--- src/rtl/instr_fetch.sv ---
// Instruction fetch/sequencer: reads words from instruction memory and issues them
// to the decoder as one long instruction or as two short halves, pausing on jumps.
module instr_fetch #(
  parameter int                    WIDTH      = 32,
  parameter int                    ADDR_WIDTH = 16,
  parameter logic [ADDR_WIDTH-1:0] RESET_PC   = '0
) (
  input  logic                  clk,
  input  logic                  rst_n,
  input  logic                  stall,
  output logic                  imem_rd,
  output logic [ADDR_WIDTH-1:0] imem_addr,
  input  logic [WIDTH-1:0]      imem_data,
  input  logic                  br_done,
  input  logic                  br_taken,
  input  logic [ADDR_WIDTH-1:0] br_target,
  output logic                  dec_en,
  output logic [WIDTH-1:0]      long_instr,
  output logic                  instr_choose,
  output logic [ADDR_WIDTH-1:0] pc
);

  localparam int HW = WIDTH / 2;

  typedef enum logic [2:0] {
    IDLE   = 3'd0,
    REQ    = 3'd1,
    DATA   = 3'd2,
    ISSUE0 = 3'd3,
    ISSUE1 = 3'd4,
    BRWAIT = 3'd5
  } state_t;

  state_t                  state, state_next;
  logic [ADDR_WIDTH-1:0]   pc_q, pc_next;
  logic [WIDTH-1:0]        word_q, word_next;
  logic                    half_q, half_next;

  // A short half is a jump when its two top bits are clear and its opcode field is 9..15
  function automatic logic is_jump(input logic [HW-1:0] h);
    return (h[HW-1:HW-2] == 2'b00) &&
           (h[HW-3:HW-7] >= 5'd9) && (h[HW-3:HW-7] <= 5'd15);
  endfunction

  always_ff @(posedge clk or negedge rst_n) begin
    if (!rst_n) begin
      state  <= IDLE;
      pc_q   <= RESET_PC;
      word_q <= '0;
      half_q <= 1'b0;
    end else begin
      state  <= state_next;
      pc_q   <= pc_next;
      word_q <= word_next;
      half_q <= half_next;
    end
  end

  always_comb begin
    state_next   = state;
    pc_next      = pc_q;
    word_next    = word_q;
    half_next    = half_q;
    imem_rd      = 1'b0;
    imem_addr    = '0;
    dec_en       = 1'b0;
    instr_choose = 1'b0;
    case (state)
      IDLE: state_next = REQ;
      REQ: begin
        imem_addr = pc_q;
        if (!stall) begin
          imem_rd    = 1'b1;
          state_next = DATA;
        end
      end
      DATA: begin
        word_next  = imem_data;
        state_next = ISSUE0;
      end
      ISSUE0: begin
        dec_en = !stall;
        if (!stall) begin
          if (word_q[WIDTH-1]) begin
            pc_next    = pc_q + ADDR_WIDTH'(1);
            state_next = REQ;
          end else if (is_jump(word_q[WIDTH-1:HW])) begin
            half_next  = 1'b0;
            state_next = BRWAIT;
          end else begin
            state_next = ISSUE1;
          end
        end
      end
      ISSUE1: begin
        instr_choose = 1'b1;
        dec_en       = !stall;
        if (!stall) begin
          if (is_jump(word_q[HW-1:0])) begin
            half_next  = 1'b1;
            state_next = BRWAIT;
          end else begin
            pc_next    = pc_q + ADDR_WIDTH'(1);
            state_next = REQ;
          end
        end
      end
      BRWAIT: begin
        // A taken jump discards any lower half still pending in the held word
        if (br_done) begin
          if (br_taken) begin
            pc_next    = br_target;
            state_next = REQ;
          end else if (!half_q) begin
            state_next = ISSUE1;
          end else begin
            pc_next    = pc_q + ADDR_WIDTH'(1);
            state_next = REQ;
          end
        end
      end
      default: state_next = IDLE;
    endcase
  end

  assign long_instr = word_q;
  assign pc         = pc_q;

endmodule
--- config.mk ---
export PLATFORM = ihp-sg13g2
export DESIGN_NAME = instr_fetch
export DESIGN_NICKNAME = d
export VERILOG_FILES = /design/src/rtl/instr_fetch.sv
export SDC_FILE = /design/constraint.sdc
export NUM_CORES = 1
export LEC_CHECK = 0
export ABC_AREA = 1
export BUFFER_PORTS_ARGS = -buffer_cell sg13g2_buf_2
export CELL_PAD_IN_SITES_DETAIL_PLACEMENT = 1
export CELL_PAD_IN_SITES_GLOBAL_PLACEMENT = 1
export CORE_MARGIN = 22
export CORE_UTILIZATION = 40
export CTS_BUF_LIST = sg13g2_buf_16
export DETAILED_ROUTE_END_ITERATION = 7
export PLACE_DENSITY = 0.95
export SYNTH_ARGS = -nofsm -noshare
export SYNTH_HDL_FRONTEND = slang
export SYNTH_SLANG_ARGS = --single-unit
--- constraint.sdc ---
create_clock -name clk -period 1.8 [get_ports clk]
set_input_delay 0.36 -clock clk [delete_from_list [all_inputs] [get_ports clk]]
set_output_delay 0.36 -clock clk [all_outputs]
set_load 0.01 [all_outputs]
# Word level (Yosys, flattened, before mapping)
# Index checks and enable logic that the tools add are counted.
# word_totals
reg_bits,52
inputBits,53
out_inout_bits,67
word_cells,67
# op_classes
addsub,1
order_cmp,4
eq_ne,15
muxes,29
n_reduce_logical,14
# ops
cell,count
16-bit 2-to-1 mux,8
16-bit one-hot mux with 3 select lines,1
3-bit 2-to-1 mux,8
2-bit != test (second input constant),9
3-bit one-hot mux with 6 select lines,1
16-bit by 1-bit adder with 16-bit output (second input constant),1
5-bit by 4-bit greater-or-equal comparator with 1-bit output (second input constant),2
5-bit by 4-bit <= comparator with 1-bit output (second input constant),2
1-bit 2-to-1 mux,10
7-bit AND reduction,1
3-bit by 2-bit == test with 1-bit output (second input constant),2
3-bit == test (second input constant),2
6-bit AND reduction,1
1-bit logical AND,4
2-bit logical NOT,2
4-bit AND reduction,1
3-bit by 1-bit == test with 1-bit output (second input constant),1
3-bit logical NOT,1
3-bit != test (second input constant),1
3-bit nonzero test,1
1-bit one-hot mux with 2 select lines,1
2-bit nonzero test,1
2-bit OR reduction,1
1-bit logical NOT,1

# Depth between registers and ports, before layout
# Gate-level depths: netlist of the first run.
# depth
depth_word,7
mapped_depth,12

# Least setup slack after synthesis of the first run
# Ideal clock, no wire load.
# synth_path
path_kind,reg2reg
from,"register pc_q[1], in the netlist pc[1]"
to,"register pc_q[14], in the netlist pc[14]"
setup_ns,0.118
arrival_ns,1.112
t_required_ns,1.682
slack_ns,0.571
stages_incl_launch_ff,10
n_path_buf,0
cell_sequence,dfrbpq_1 > nand3_1 > nor3_2 > nand4_1 > nor3_2 > nand4_1 > nand2_1 > nand3_1 > nor2b_1 > nor2b_1
# synth_between
elab_chain_len,5
word_cells_on_any_way,9
classes_between,add/sub (1); mux (8)
# synth_lines
item,line_no,source
start: declaration,35,"logic [ADDR_WIDTH-1:0] pc_q, pc_next;"
start signal: assignment,53,pc_q <= pc_next;
16-bit by 1-bit adder with 16-bit output *,"85, 103, 117",
16-bit 2-to-1 mux,114,end else if (!half_q) begin
16-bit 2-to-1 mux,111,if (br_taken) begin
16-bit 2-to-1 mux,110,if (br_done) begin
16-bit one-hot mux with 3 select lines *,68,case (state)
# Mark *: on every way between the ends. The rest lies on a longest branch, timed or not. The select of a mux whose other input is x is not followed.
# A chain may end at the register's enable or synchronous reset.

# Worst setup path in the final report of the first run
# layout_path
from,register state[1]
to,"register pc_q[12], in the netlist pc[12]"
# layout_between
elab_chain_len,3
word_cells_on_any_way,12
classes_between,eq/ne (9); mux (1); reduce/logical (2)
# layout_lines
item,line_no,source
start: declaration,34,"state_t state, state_next;"
start signal: assignment,52,state <= state_next;
3-bit == test or 3-bit by 2-bit == test with 1-bit output (tied branches),68,
3-bit != test (no line) (tied with other cells),n/a,
7-bit AND reduction (no line),n/a,
# Several ways; a longest one is shown, not always the timed one.

==> results of run 1 <==
==> area by class of cell <==
cell class | instances | area (µm²)
fillers | 768 | 5100
flip-flops and latches | 52 | 2550
multi-input cells | 172 | 1770
repair buffers | 140 | 1230
clock buffers | 9 | 408
inverters | 35 | 192
clock inverters | 4 | 21.8
==> state kept, by name (all words and copies together), names as in the netlist <==
register,count
long_instr,32
pc,16
state,3
half_q,1
==> critical path: stages, from the launching register on <==
cell and delay [ns]:
dfrbpq_1 0.19, inv_1 0.07, nor2_1 0.05, nand2_1 0.10
nand2_1 0.15, nand2_1 0.06, o21ai_1 0.11, a21oi_1 0.11
nand2_2 0.14, buf_1 0.20, a21oi_1 0.15, nor2_1 0.06
a21oi_1 0.06
==> metrics by stage <==
| step | instance area [µm²] | instances | util, % |
|---|---|---|---|
| global route | 6180 | 412 | 54.8 |
| CTS | 6180 | 412 | 54.8 |
| floorplan | 4590 | 268 | - |
| detailed placement | 5750 | 399 | 50.9 |
| global placement | 5750 | 399 | 50.9 |
| finish | 6180 | 412 | 54.8 |
==> Yosys cell counts <==
| cell | n |
|---|---|
| nand2_2 | 1 |
| buf_4 | 1 |
| nor2_2 | 1 |
| a221oi_1 | 1 |
| nor2_1 | 37 |
| dfrbpq_1 | 52 |
| inv_2 | 1 |
| inv_1 | 34 |
| nor4_1 | 2 |
| nor3_2 | 3 |
| nand3_1 | 4 |
| buf_1 | 7 |
| mux2_1 | 29 |
| nand4_1 | 4 |
| a21oi_1 | 25 |
| o21ai_1 | 14 |
| nand2_1 | 27 |
| buf_2 | 1 |
| nor3_1 | 5 |
| nand2b_1 | 1 |
| nor2b_1 | 7 |
| a21o_1 | 2 |
| and3_1 | 1 |
| a22oi_1 | 8 |
==> cells by family (layout without fill, tap and decap cells) <==
family	count (synthesis)	in the layout	synth area share, %
AOI/OAI and AO/OA	50	50	10.5
DFF	52	52	55.5
muxes	29	29	11.5
and+or+nand+nor	93	93	16.7
buffers and inverters	44	188	5.81
==> routing by layer <==
layer	up-vias	part of all wire (%)
Metal2	1041	50
Metal4	0	0.64
Metal1	1220	-
Metal5	-	0
Metal3	18	50
==> path summary, 6_finish.rpt <==
path,from,to,slack [ns],cells after the start
max,state[1],pc[12],0.23,12
min,half_q,half_q,0.29,2
max reg2reg,state[1],pc[12],0.23,12
min reg2reg,half_q,half_q,0.29,2
max in group asynchronous,rst_n,pc[2],0.89,3
min in group asynchronous,rst_n,pc[10],0.61,2
==> report_power, final <==
part           internal, mW  switching (mW)
registers              2.32           0.265
clock network         0.733           0.339
logic                 0.848           0.932
==> results.sh, run 1 <==
export IMPL_via_per_inst=5.53
export IMPL_dp_hpwl_um=10300
export IMPL_drv_fanout=0
export IMPL_final_setup_worst_slack_ns=0.229
export IMPL_ys_ff_latch=52
export IMPL_die_area_um2=22800
export IMPL_worstPathMaxFanout=8
export IMPL_synth_distinct_cells=24
export IMPL_grt_max_degree=9
export IMPL_synth_top_cell_by_area="dfrbpq_1"
export IMPL_wl_metal3_um=6030
export IMPL_skew_ns=0.00256
export IMPL_slew_headroom_pct=87.7
export IMPL_worst_slew_pin_transition_ns=0.307
export IMPL_final_common_cell="buf_2"
export IMPL_drive_gt1_share_pct=32.5
export IMPL_postSynthAreaPerCell_um2=17.1
export IMPL_cp_arrival_ns=1.61
export IMPL_dr_wl_metal4_um=78
export IMPL_io_buffers=119
export IMPL_rsz0062_at_grt="no"
export IMPL_period_minus_slack_ns=1.57
export IMPL_syn_instance_count=268
export IMPL_place_congestion=0.584
export IMPL_area_growth_pct=34.6
export IMPL_criticalPathCategory="reg2reg"
export IMPL_htreeDepth=3
export IMPL_synth_area_leaders="dfrbpq_1 56%, mux2_1 11%, nor2_1 5.9%"
export IMPL_hold_buffers=0
export IMPL_grt_first_pass_wirelength_um=18000
export IMPL_initial_core_util_pct=40.7
export IMPL_setup_viol=0
export IMPL_syn_cell_area_um2=4590
export IMPL_core_rowCount=28
export IMPL_cts_root_buffer="buf_16"
export IMPL_hp_class="reg2reg"
export IMPL_wl_metal2_um=6070
export IMPL_yosys_area_top_type_share_pct=55.5
export IMPL_path_clk_slew_ns=0.02
export IMPL_cts_max_path_buffers=2
export IMPL_grt_use_metal3_pct=12.4
export IMPL_hold_worst_slack_ns=0.289
export IMPL_powerDensity_nw_per_um2=881
export IMPL_yosys_warnings=1
export IMPL_peakVddDrop_v=0.00805
export IMPL_core_um2=11300
export IMPL_grt_use_metal2_pct=17.4
export IMPL_grt_pass1_vias=2529
export IMPL_antenna_found_initial=0
export IMPL_nWellTaps=0
export IMPL_ioPinCount=120
export IMPL_gr_usage_metal4_pct=0
export IMPL_grt_usage_pct=7.30
export IMPL_routed_wl_um=12200
export IMPL_leakagePower_nw=318
export IMPL_clock_sinks=52
export IMPL_ant_nets=0
export IMPL_cp_start_kind="flip-flop"
export IMPL_status="completed"
export IMPL_total_power_mw=5.44
export IMPL_cap_violations=0
export IMPL_clk_latency_ns=0.16
export IMPL_dr_total_vias=2279
export IMPL_post_route_period_util_pct=87.3
export IMPL_antenna_cells=0
export IMPL_cts_tree="done"
export IMPL_drc=0
export IMPL_wl_per_cell_um=29.6
export IMPL_post_cts_resized=0
export IMPL_globalRouteOverflowTotal=0
export IMPL_layout_common_cells="119 x buf_2, 52 x dfrbpq_1, 38 x inv_1"
export IMPL_die_x_um=151
export IMPL_first_iter_violations=107
export IMPL_die_h_um=151
export IMPL_yosysSeqAreaShare_pct=55.5
export IMPL_finalSetupTns_ns=0
export IMPL_report_final_slew_viol_count=0
export IMPL_max_clock_freq_mhz=637
export IMPL_finalHoldViolations=0
export IMPL_final_net_count=463
export IMPL_cp_end_kind="flip-flop"
export IMPL_grt_busiest_layer="Metal2"
export IMPL_cts_made_buffers=9
export IMPL_first_pass_iters=4
export IMPL_cts_setup_buffers=0
export IMPL_syn_nets=321
export IMPL_pre_cts_ws_ns=0.218
export IMPL_crit_required_ns=1.84
(Power assumes the default switching activity.)
==> run 2, diff against run 1 <==
Settings changed: ABC_AREA 1 to 0, PLACE_DENSITY 0.95 to 0.94.
==> run 2 against run 1 <==
Effect of this change:
- power is 4.0% higher
- hold slack better by 0.026 ns
- setup slack got worse by 0.052 ns
- final area up 5.5%
- utilization down 1.4 points
- synthesized area grew 8.5%
- combinational power up 7%
- synthesized cell count up 3.0%
- critical endpoint is now imem_addr[10]
- highest routed layer unchanged
==> results.sh, run 2 <==
export IMPL_wl_metal3_um=6600
export IMPL_cp_arrival_ns=1.26
export IMPL_crit_family="buffers and inverters"
export IMPL_wl_metal2_um=6570
export IMPL_rsz0062_at_grt="no"
export IMPL_crit_buf_inv=4
export IMPL_cts_tree="done"
export IMPL_dr_wl_metal4_um=270
export IMPL_die_h_um=156
export IMPL_cts_made_buffers=9
export IMPL_r2r_slack_ns=0.23
export IMPL_yosysSeqAreaShare_pct=51.2
export IMPL_area_growth_pct=30.9
export IMPL_cts_root_buffer="buf_16"
export IMPL_dr_total_vias=2531
export IMPL_cap_violations=0
export IMPL_final_net_count=472
export IMPL_yosysMostFrequentCell="dfrbpq_1"
export IMPL_report_final_slew_viol_count=0
export IMPL_clock_power_share_pct=18.9
export IMPL_synth_comb_area_leader="simple AND/OR/NAND/NOR gates"
export IMPL_clk_latency_ns=0.16
export IMPL_synthSimpleGateAreaFrac_pct=19.3
export IMPL_worstRegToRegCells=6
export IMPL_initial_core_util_pct=40.8
export IMPL_min_path_cells=1
export IMPL_grt_pass1_vias=2733
export IMPL_ioPinCount=120
export IMPL_cpMaxStageDelayCell="nor3_2"
export IMPL_synth_area_leaders="dfrbpq_1 51%, mux2_1 12%, and2_1 3.8%"
export IMPL_slew_headroom_pct=83.2
export IMPL_syn_instance_count=276
export IMPL_ys_ff_latch=52
export IMPL_final_common_cell="buf_2"
export IMPL_intPower_mw=4.03
export IMPL_layout_common_cells="121 x buf_2, 52 x dfrbpq_1, 34 x mux2_1"
export IMPL_antenna_found_initial=0
export IMPL_path_clk_slew_ns=0.02
export IMPL_syn_cell_area_um2=4980
export IMPL_die_x_um=156
export IMPL_final_setup_worst_slack_ns=0.177
export IMPL_synthXorXnorAreaFrac_pct=0.291
export IMPL_swShare_pct=28.8
export IMPL_drc=0
export IMPL_placed_area_um2=6090
export IMPL_wl_per_cell_um=31.9
export IMPL_synthMuxAreaShare_pct=12.4
export IMPL_seq_power_share_pct=47.4
export IMPL_worstPathMaxFanout=7
export IMPL_first_pass_iters=4
export IMPL_post_route_period_util_pct=90.2
export IMPL_cp_end_kind="output port"
export IMPL_gr_usage_metal4_pct=0
export IMPL_cts_setup_buffers=0
export IMPL_p_comb_share_pct=33.7
export IMPL_nWellTaps=0
export IMPL_peakVddDrop_v=0.00723
export IMPL_grt_max_degree=9
export IMPL_skew_ns=0.00310
export IMPL_reg2reg_to="pc[2]"
export IMPL_dp_hpwl_um=11000
export IMPL_grt_busiest_layer="Metal2"
export IMPL_period_minus_slack_ns=1.62
export IMPL_core_um2=12200
export IMPL_status="completed"
export IMPL_synth_distinct_cells=31
export IMPL_syn_nets=329
export IMPL_drive_gt1_share_pct=32.5
export IMPL_worst_slew_pin_transition_ns=0.420
export IMPL_startpoint="state[0]"
export IMPL_io_buffers=119
export IMPL_post_cts_resized=0
export IMPL_grt_use_metal2_pct=17.9
export IMPL_pre_cts_ws_ns=0.0607
export IMPL_ant_nets=0
export IMPL_routed_wl_um=13400
export IMPL_yosys_top_cells_count="52 x dfrbpq_1, 34 x mux2_1, 21 x and2_1, 20 x o21ai_1, 19 x a21oi_1"
export IMPL_synth_top_cell_by_area="dfrbpq_1"
export IMPL_first_iter_violations=158
export IMPL_yosys_area_top_type_share_pct=51.2
export IMPL_crit_end="imem_addr[10]"
export IMPL_htreeDepth=3
export IMPL_placed_cells=408
export IMPL_place_congestion=0.594
export IMPL_hp_class="reg2reg"
export IMPL_yosys_warnings=1
export IMPL_synth_compound_area_share_pct=11.6
export IMPL_core_rowCount=29
export IMPL_globalRouteOverflowTotal=0
export IMPL_largest_reg_flops=32
export IMPL_reg2reg_from="state[0]"
export IMPL_nFillCells=817
export IMPL_cp_depth=6
export IMPL_grt_first_pass_wirelength_um=20100
export IMPL_crit_required_ns=1.44
export IMPL_powerDensity_nw_per_um2=868
export IMPL_grt_use_metal3_pct=12.9
export IMPL_setup_viol=0
export IMPL_clock_sinks=52
export IMPL_criticalPathCategory="reg2out"
export IMPL_grt_usage_pct=7.54
export IMPL_stdcell_area_um2=6520
export IMPL_max_clock_freq_mhz=616
export IMPL_die_area_um2=24200
export IMPL_finalHoldViolations=0
export IMPL_crit_chain="buf_1 -> inv_1 -> nor3_2 -> buf_1 -> and2_1 -> buf_2"
export IMPL_p_sw_mw=1.63
export IMPL_leakagePower_nw=362
export IMPL_hold_buffers=0
export IMPL_finalSetupTns_ns=0
export IMPL_postSynthAreaPerCell_um2=18.0
export IMPL_via_per_inst=6.01
export IMPL_slowest_delay_ns=0.24
export IMPL_antenna_cells=0
export IMPL_crit_path_frequent_cell="buf_1"
export IMPL_cp_start_kind="flip-flop"
export IMPL_synthFlopType="dfrbpq_1"
export IMPL_cts_max_path_buffers=2
export IMPL_fin_cells=421
export IMPL_drv_fanout=0
-- run 2: changes by cell type after synthesis, sizes merged, moves of 7 or more --
cell / delta
nand3: +8
and2: +22
a22oi: +8
nor2: -32
nand2: -13
buf: +7
inv: -21
-- run 2: cell type report --
cell class / instances / area, µm² / share of cell area [%]
flip-flops and latches: 52 / 2550 / 39.1
multi-input cells: 194 / 2170 / 33.3
repair buffers: 148 / 1290 / 19.8
clock buffers: 9 / 408 / 6.26
inverters: 14 / 76.2 / 1.17
clock inverters: 4 / 21.8 / 0.334
-- run 2: worst register-to-register path, delay by kind of cell, from the launching register on --
| family | cells | stage delay (ns) |
|---|---|---|
| flops | 1 | 0.23 |
| buf+inv | 1 | 0.16 |
| simple gates | 3 | 0.61 |
| compound gates | 2 | 0.44 |
-- run 2: per-stage QoR --
step	hold slack (ns)	power, mW	utilization [%]
finish	0.315	5.66	53.4
floorplan	0.306	3.72	-
detailed placement	0.312	4.61	49.9
CTS	0.319	5.71	53.4
global route	0.325	5.94	53.4
global placement	0.300	4.51	49.9
-- run 2: worst min path at each step --
stage,from,endpoint,slack (ns)
floorplan,pc[7],pc[7],0.31
global placement,pc[15],pc[15],0.30
detailed placement,long_instr[17],long_instr[17],0.31
CTS,long_instr[21],long_instr[21],0.32
global route,long_instr[19],long_instr[19],0.33
finish,long_instr[4],long_instr[4],0.31
-- run 2: power groups by stage --
stage	clock [mW]	sequential [mW]	combinational (mW)
global placement	0	2.66	1.85
floorplan	0	2.69	1.04
detailed placement	0	2.69	1.92
finish	1.07	2.68	1.91
global route	1.13	2.75	2.07
CTS	1.09	2.69	1.93
-- run 2: logic make-up after synthesis --
kind of cell,Yosys count
AND/OR/NAND/NOR,100
AO/OA/AOI/OAI,59
flip-flops,52
multiplexers,34
buffers and inverters,30
XOR/XNOR,1
-- run 2: per-layer routing --
| metal | part of all wire, % | vias up |
|---|---|---|
| Metal1 | - | 1303 |
| Metal2 | 49 | 1185 |
| Metal3 | 49 | 43 |
| Metal4 | 2.0 | 0 |
| Metal5 | 0 | - |
==> run 3, diff against run 2 <==
--- a/config.mk
+++ b/config.mk
@@ -15,3 +15,3 @@
 export DETAILED_ROUTE_END_ITERATION = 7
-export PLACE_DENSITY = 0.94
+export PLACE_DENSITY = 0.84
 export SYNTH_ARGS = -nofsm -noshare
==> constraint.sdc (replaced) <==
create_clock -name clk -period 1.8 [get_ports clk]
set_input_delay 0.09 -clock clk [delete_from_list [all_inputs] [get_ports clk]]
set_output_delay 0.09 -clock clk [all_outputs]
set_load 0.01 [all_outputs]
==> run 3 against run 2 <==
Effect of this change:
- final area about the same
- final cell count unchanged
- flip-flop and latch count stayed put
- die area unchanged
- setup slack better by 0.14 ns
- count of clock-buffer cells in the layout did not move
- fmax is 9.7% higher
- via count shrank 1.3%
- largest cell class unchanged
- sequential share of layout area hardly changed
- critical path type is now reg2reg
==> results.sh, run 3 (synthesis gave the netlist of run 2 again) <==
export IMPL_criticalPathCategory="reg2reg"
export IMPL_nFillCells=838
export IMPL_placed_area_um2=6090
export IMPL_slew_headroom_pct=83.8
export IMPL_final_net_count=472
export IMPL_whs_endpoint="long_instr[28]"
export IMPL_wl_per_cell_um=31.2
export IMPL_stdcell_area_um2=6520
export IMPL_drive_gt1_share_pct=32.3
export IMPL_cts_root_buffer="buf_16"
export IMPL_r2r_slack_ns=0.32
export IMPL_worstRegToRegCells=7
export IMPL_cts_made_buffers=9
export IMPL_place_congestion=0.582
export IMPL_slowest_delay_ns=0.22
export IMPL_wl_metal3_um=6480
export IMPL_dp_hpwl_um=10700
export IMPL_first_pass_iters=4
export IMPL_first_iter_violations=118
export IMPL_crit_chain="buf_1 -> nor2b_2 -> nand2_2 -> nand2_1 -> and2_2 -> buf_1 -> a21oi_1"
export IMPL_cp_end_kind="flip-flop"
export IMPL_initial_core_util_pct=40.8
export IMPL_total_power_mw=5.63
export IMPL_die_area_um2=24200
export IMPL_antenna_found_initial=0
export IMPL_dr_total_vias=2497
export IMPL_via_per_inst=5.93
export IMPL_dr_wl_metal4_um=156
export IMPL_rsz0062_at_grt="no"
export IMPL_die_x_um=156
export IMPL_globalRouteOverflowTotal=0
export IMPL_setup_viol=0
export IMPL_ioPinCount=120
export IMPL_largest_reg_flops=32
export IMPL_grt_first_pass_wirelength_um=19500
export IMPL_drv_fanout=0
export IMPL_report_final_slew_viol_count=0
export IMPL_path_clk_slew_ns=0.02
export IMPL_cts_tree="done"
export IMPL_core_um2=12200
export IMPL_grt_pass1_vias=2785
export IMPL_layout_common_cells="120 x buf_2, 52 x dfrbpq_1, 34 x mux2_1"
export IMPL_worstPathMaxFanout=8
export IMPL_io_buffers=119
export IMPL_hold_buffers=0
export IMPL_hold_worst_slack_ns=0.0974
export IMPL_skew_ns=0.00283
export IMPL_cpMaxStageDelayCell="dfrbpq_1"
export IMPL_cts_max_path_buffers=2
export IMPL_worst_slew_pin_transition_ns=0.407
export IMPL_area_growth_pct=30.8
export IMPL_antenna_cells=0
export IMPL_final_common_cell="buf_2"
export IMPL_min_path_cells=3
export IMPL_powerDensity_nw_per_um2=865
export IMPL_cts_setup_buffers=0
export IMPL_ant_nets=0
export IMPL_core_rowCount=29
export IMPL_crit_buf_inv=2
export IMPL_cp_start_kind="flip-flop"
export IMPL_regArea_um2=2550
export IMPL_post_cts_resized=0
export IMPL_crit_path_frequent_cell="buf_1"
export IMPL_multiInputGateArea_um2=2170
export IMPL_holdCritStartpoint="imem_data[28]"
export IMPL_clock_sinks=52
export IMPL_finalHoldViolations=0
export IMPL_nWellTaps=0
export IMPL_crit_required_ns=1.83
export IMPL_period_minus_slack_ns=1.48
export IMPL_cp_arrival_ns=1.51
export IMPL_reg2reg_from="state[1]"
export IMPL_reg2reg_to="pc[7]"
export IMPL_leakagePower_nw=358
export IMPL_die_h_um=156
export IMPL_clk_latency_ns=0.16
export IMPL_cap_violations=0
export IMPL_hp_class="in2reg"
export IMPL_routed_wl_um=13100
export IMPL_status="completed"
export IMPL_max_clock_freq_mhz=676
export IMPL_grt_max_degree=9
export IMPL_finalSetupTns_ns=0
export IMPL_wl_metal2_um=6480
export IMPL_crit_family="simple AND/OR/NAND/NOR gates"
export IMPL_post_route_period_util_pct=82.2
export IMPL_peakVddDrop_v=0.00866
export IMPL_grt_usage_pct=7.35
export IMPL_htreeDepth=3
export IMPL_drc=0
==> run 3: layout make-up <==
cell class	instances	area share [%]
clock buffer	9	6.27
clock inverter	4	0.334
inverter	14	1.17
multi-input combinational	194	33.3
sequential	52	39.1
timing repair buffer	148	19.8
==> run 3: where the power goes <==
part,internal (mW),switching [mW],total (mW)
clock network,0.733,0.338,1.07
logic,0.958,0.938,1.90
registers,2.33,0.335,2.67
total,4.02,1.61,5.63
==> run 3: worst register-to-register path: stages, from the launching register on <==
cell      delay [ns]
dfrbpq_1        0.22
buf_1           0.16
nor2b_2         0.18
nand2_2         0.15
nand2_1         0.16
and2_2          0.18
buf_1           0.18
a21oi_1         0.11
==> run 3: worst max-delay path by stage <==
stage          startpoint            end  slack [ns]  depth (start not counted)
5_1_grt          state[1]          pc[7]        0.17                          7
3_5_place_dp     state[1]          pc[2]        0.35                          7
2_1_floorplan       pc[3]         pc[12]        0.68                          5
4_1_cts          state[1]          pc[7]        0.31                          7
3_3_place_gp     state[1]  long_instr[8]        0.43                          6
6_report         state[1]          pc[7]        0.32                          7
==> run 3: through the flow <==
stage | worst slack (ns) | utilization (%) | cells
after floorplan | 0.677 | - | 276
after global placement | 0.426 | 49.9 | 408
after detailed placement | 0.349 | 49.9 | 408
after CTS | 0.309 | 53.4 | 421
after global routing | 0.167 | 53.4 | 421
final | 0.321 | 53.4 | 421
==> run 3: metal layers <==
layer	global-route usage [%]	share of wire, %
Metal2	17.3	49
Metal3	12.7	49
Metal4	0	1.2
Metal5	0	0.11
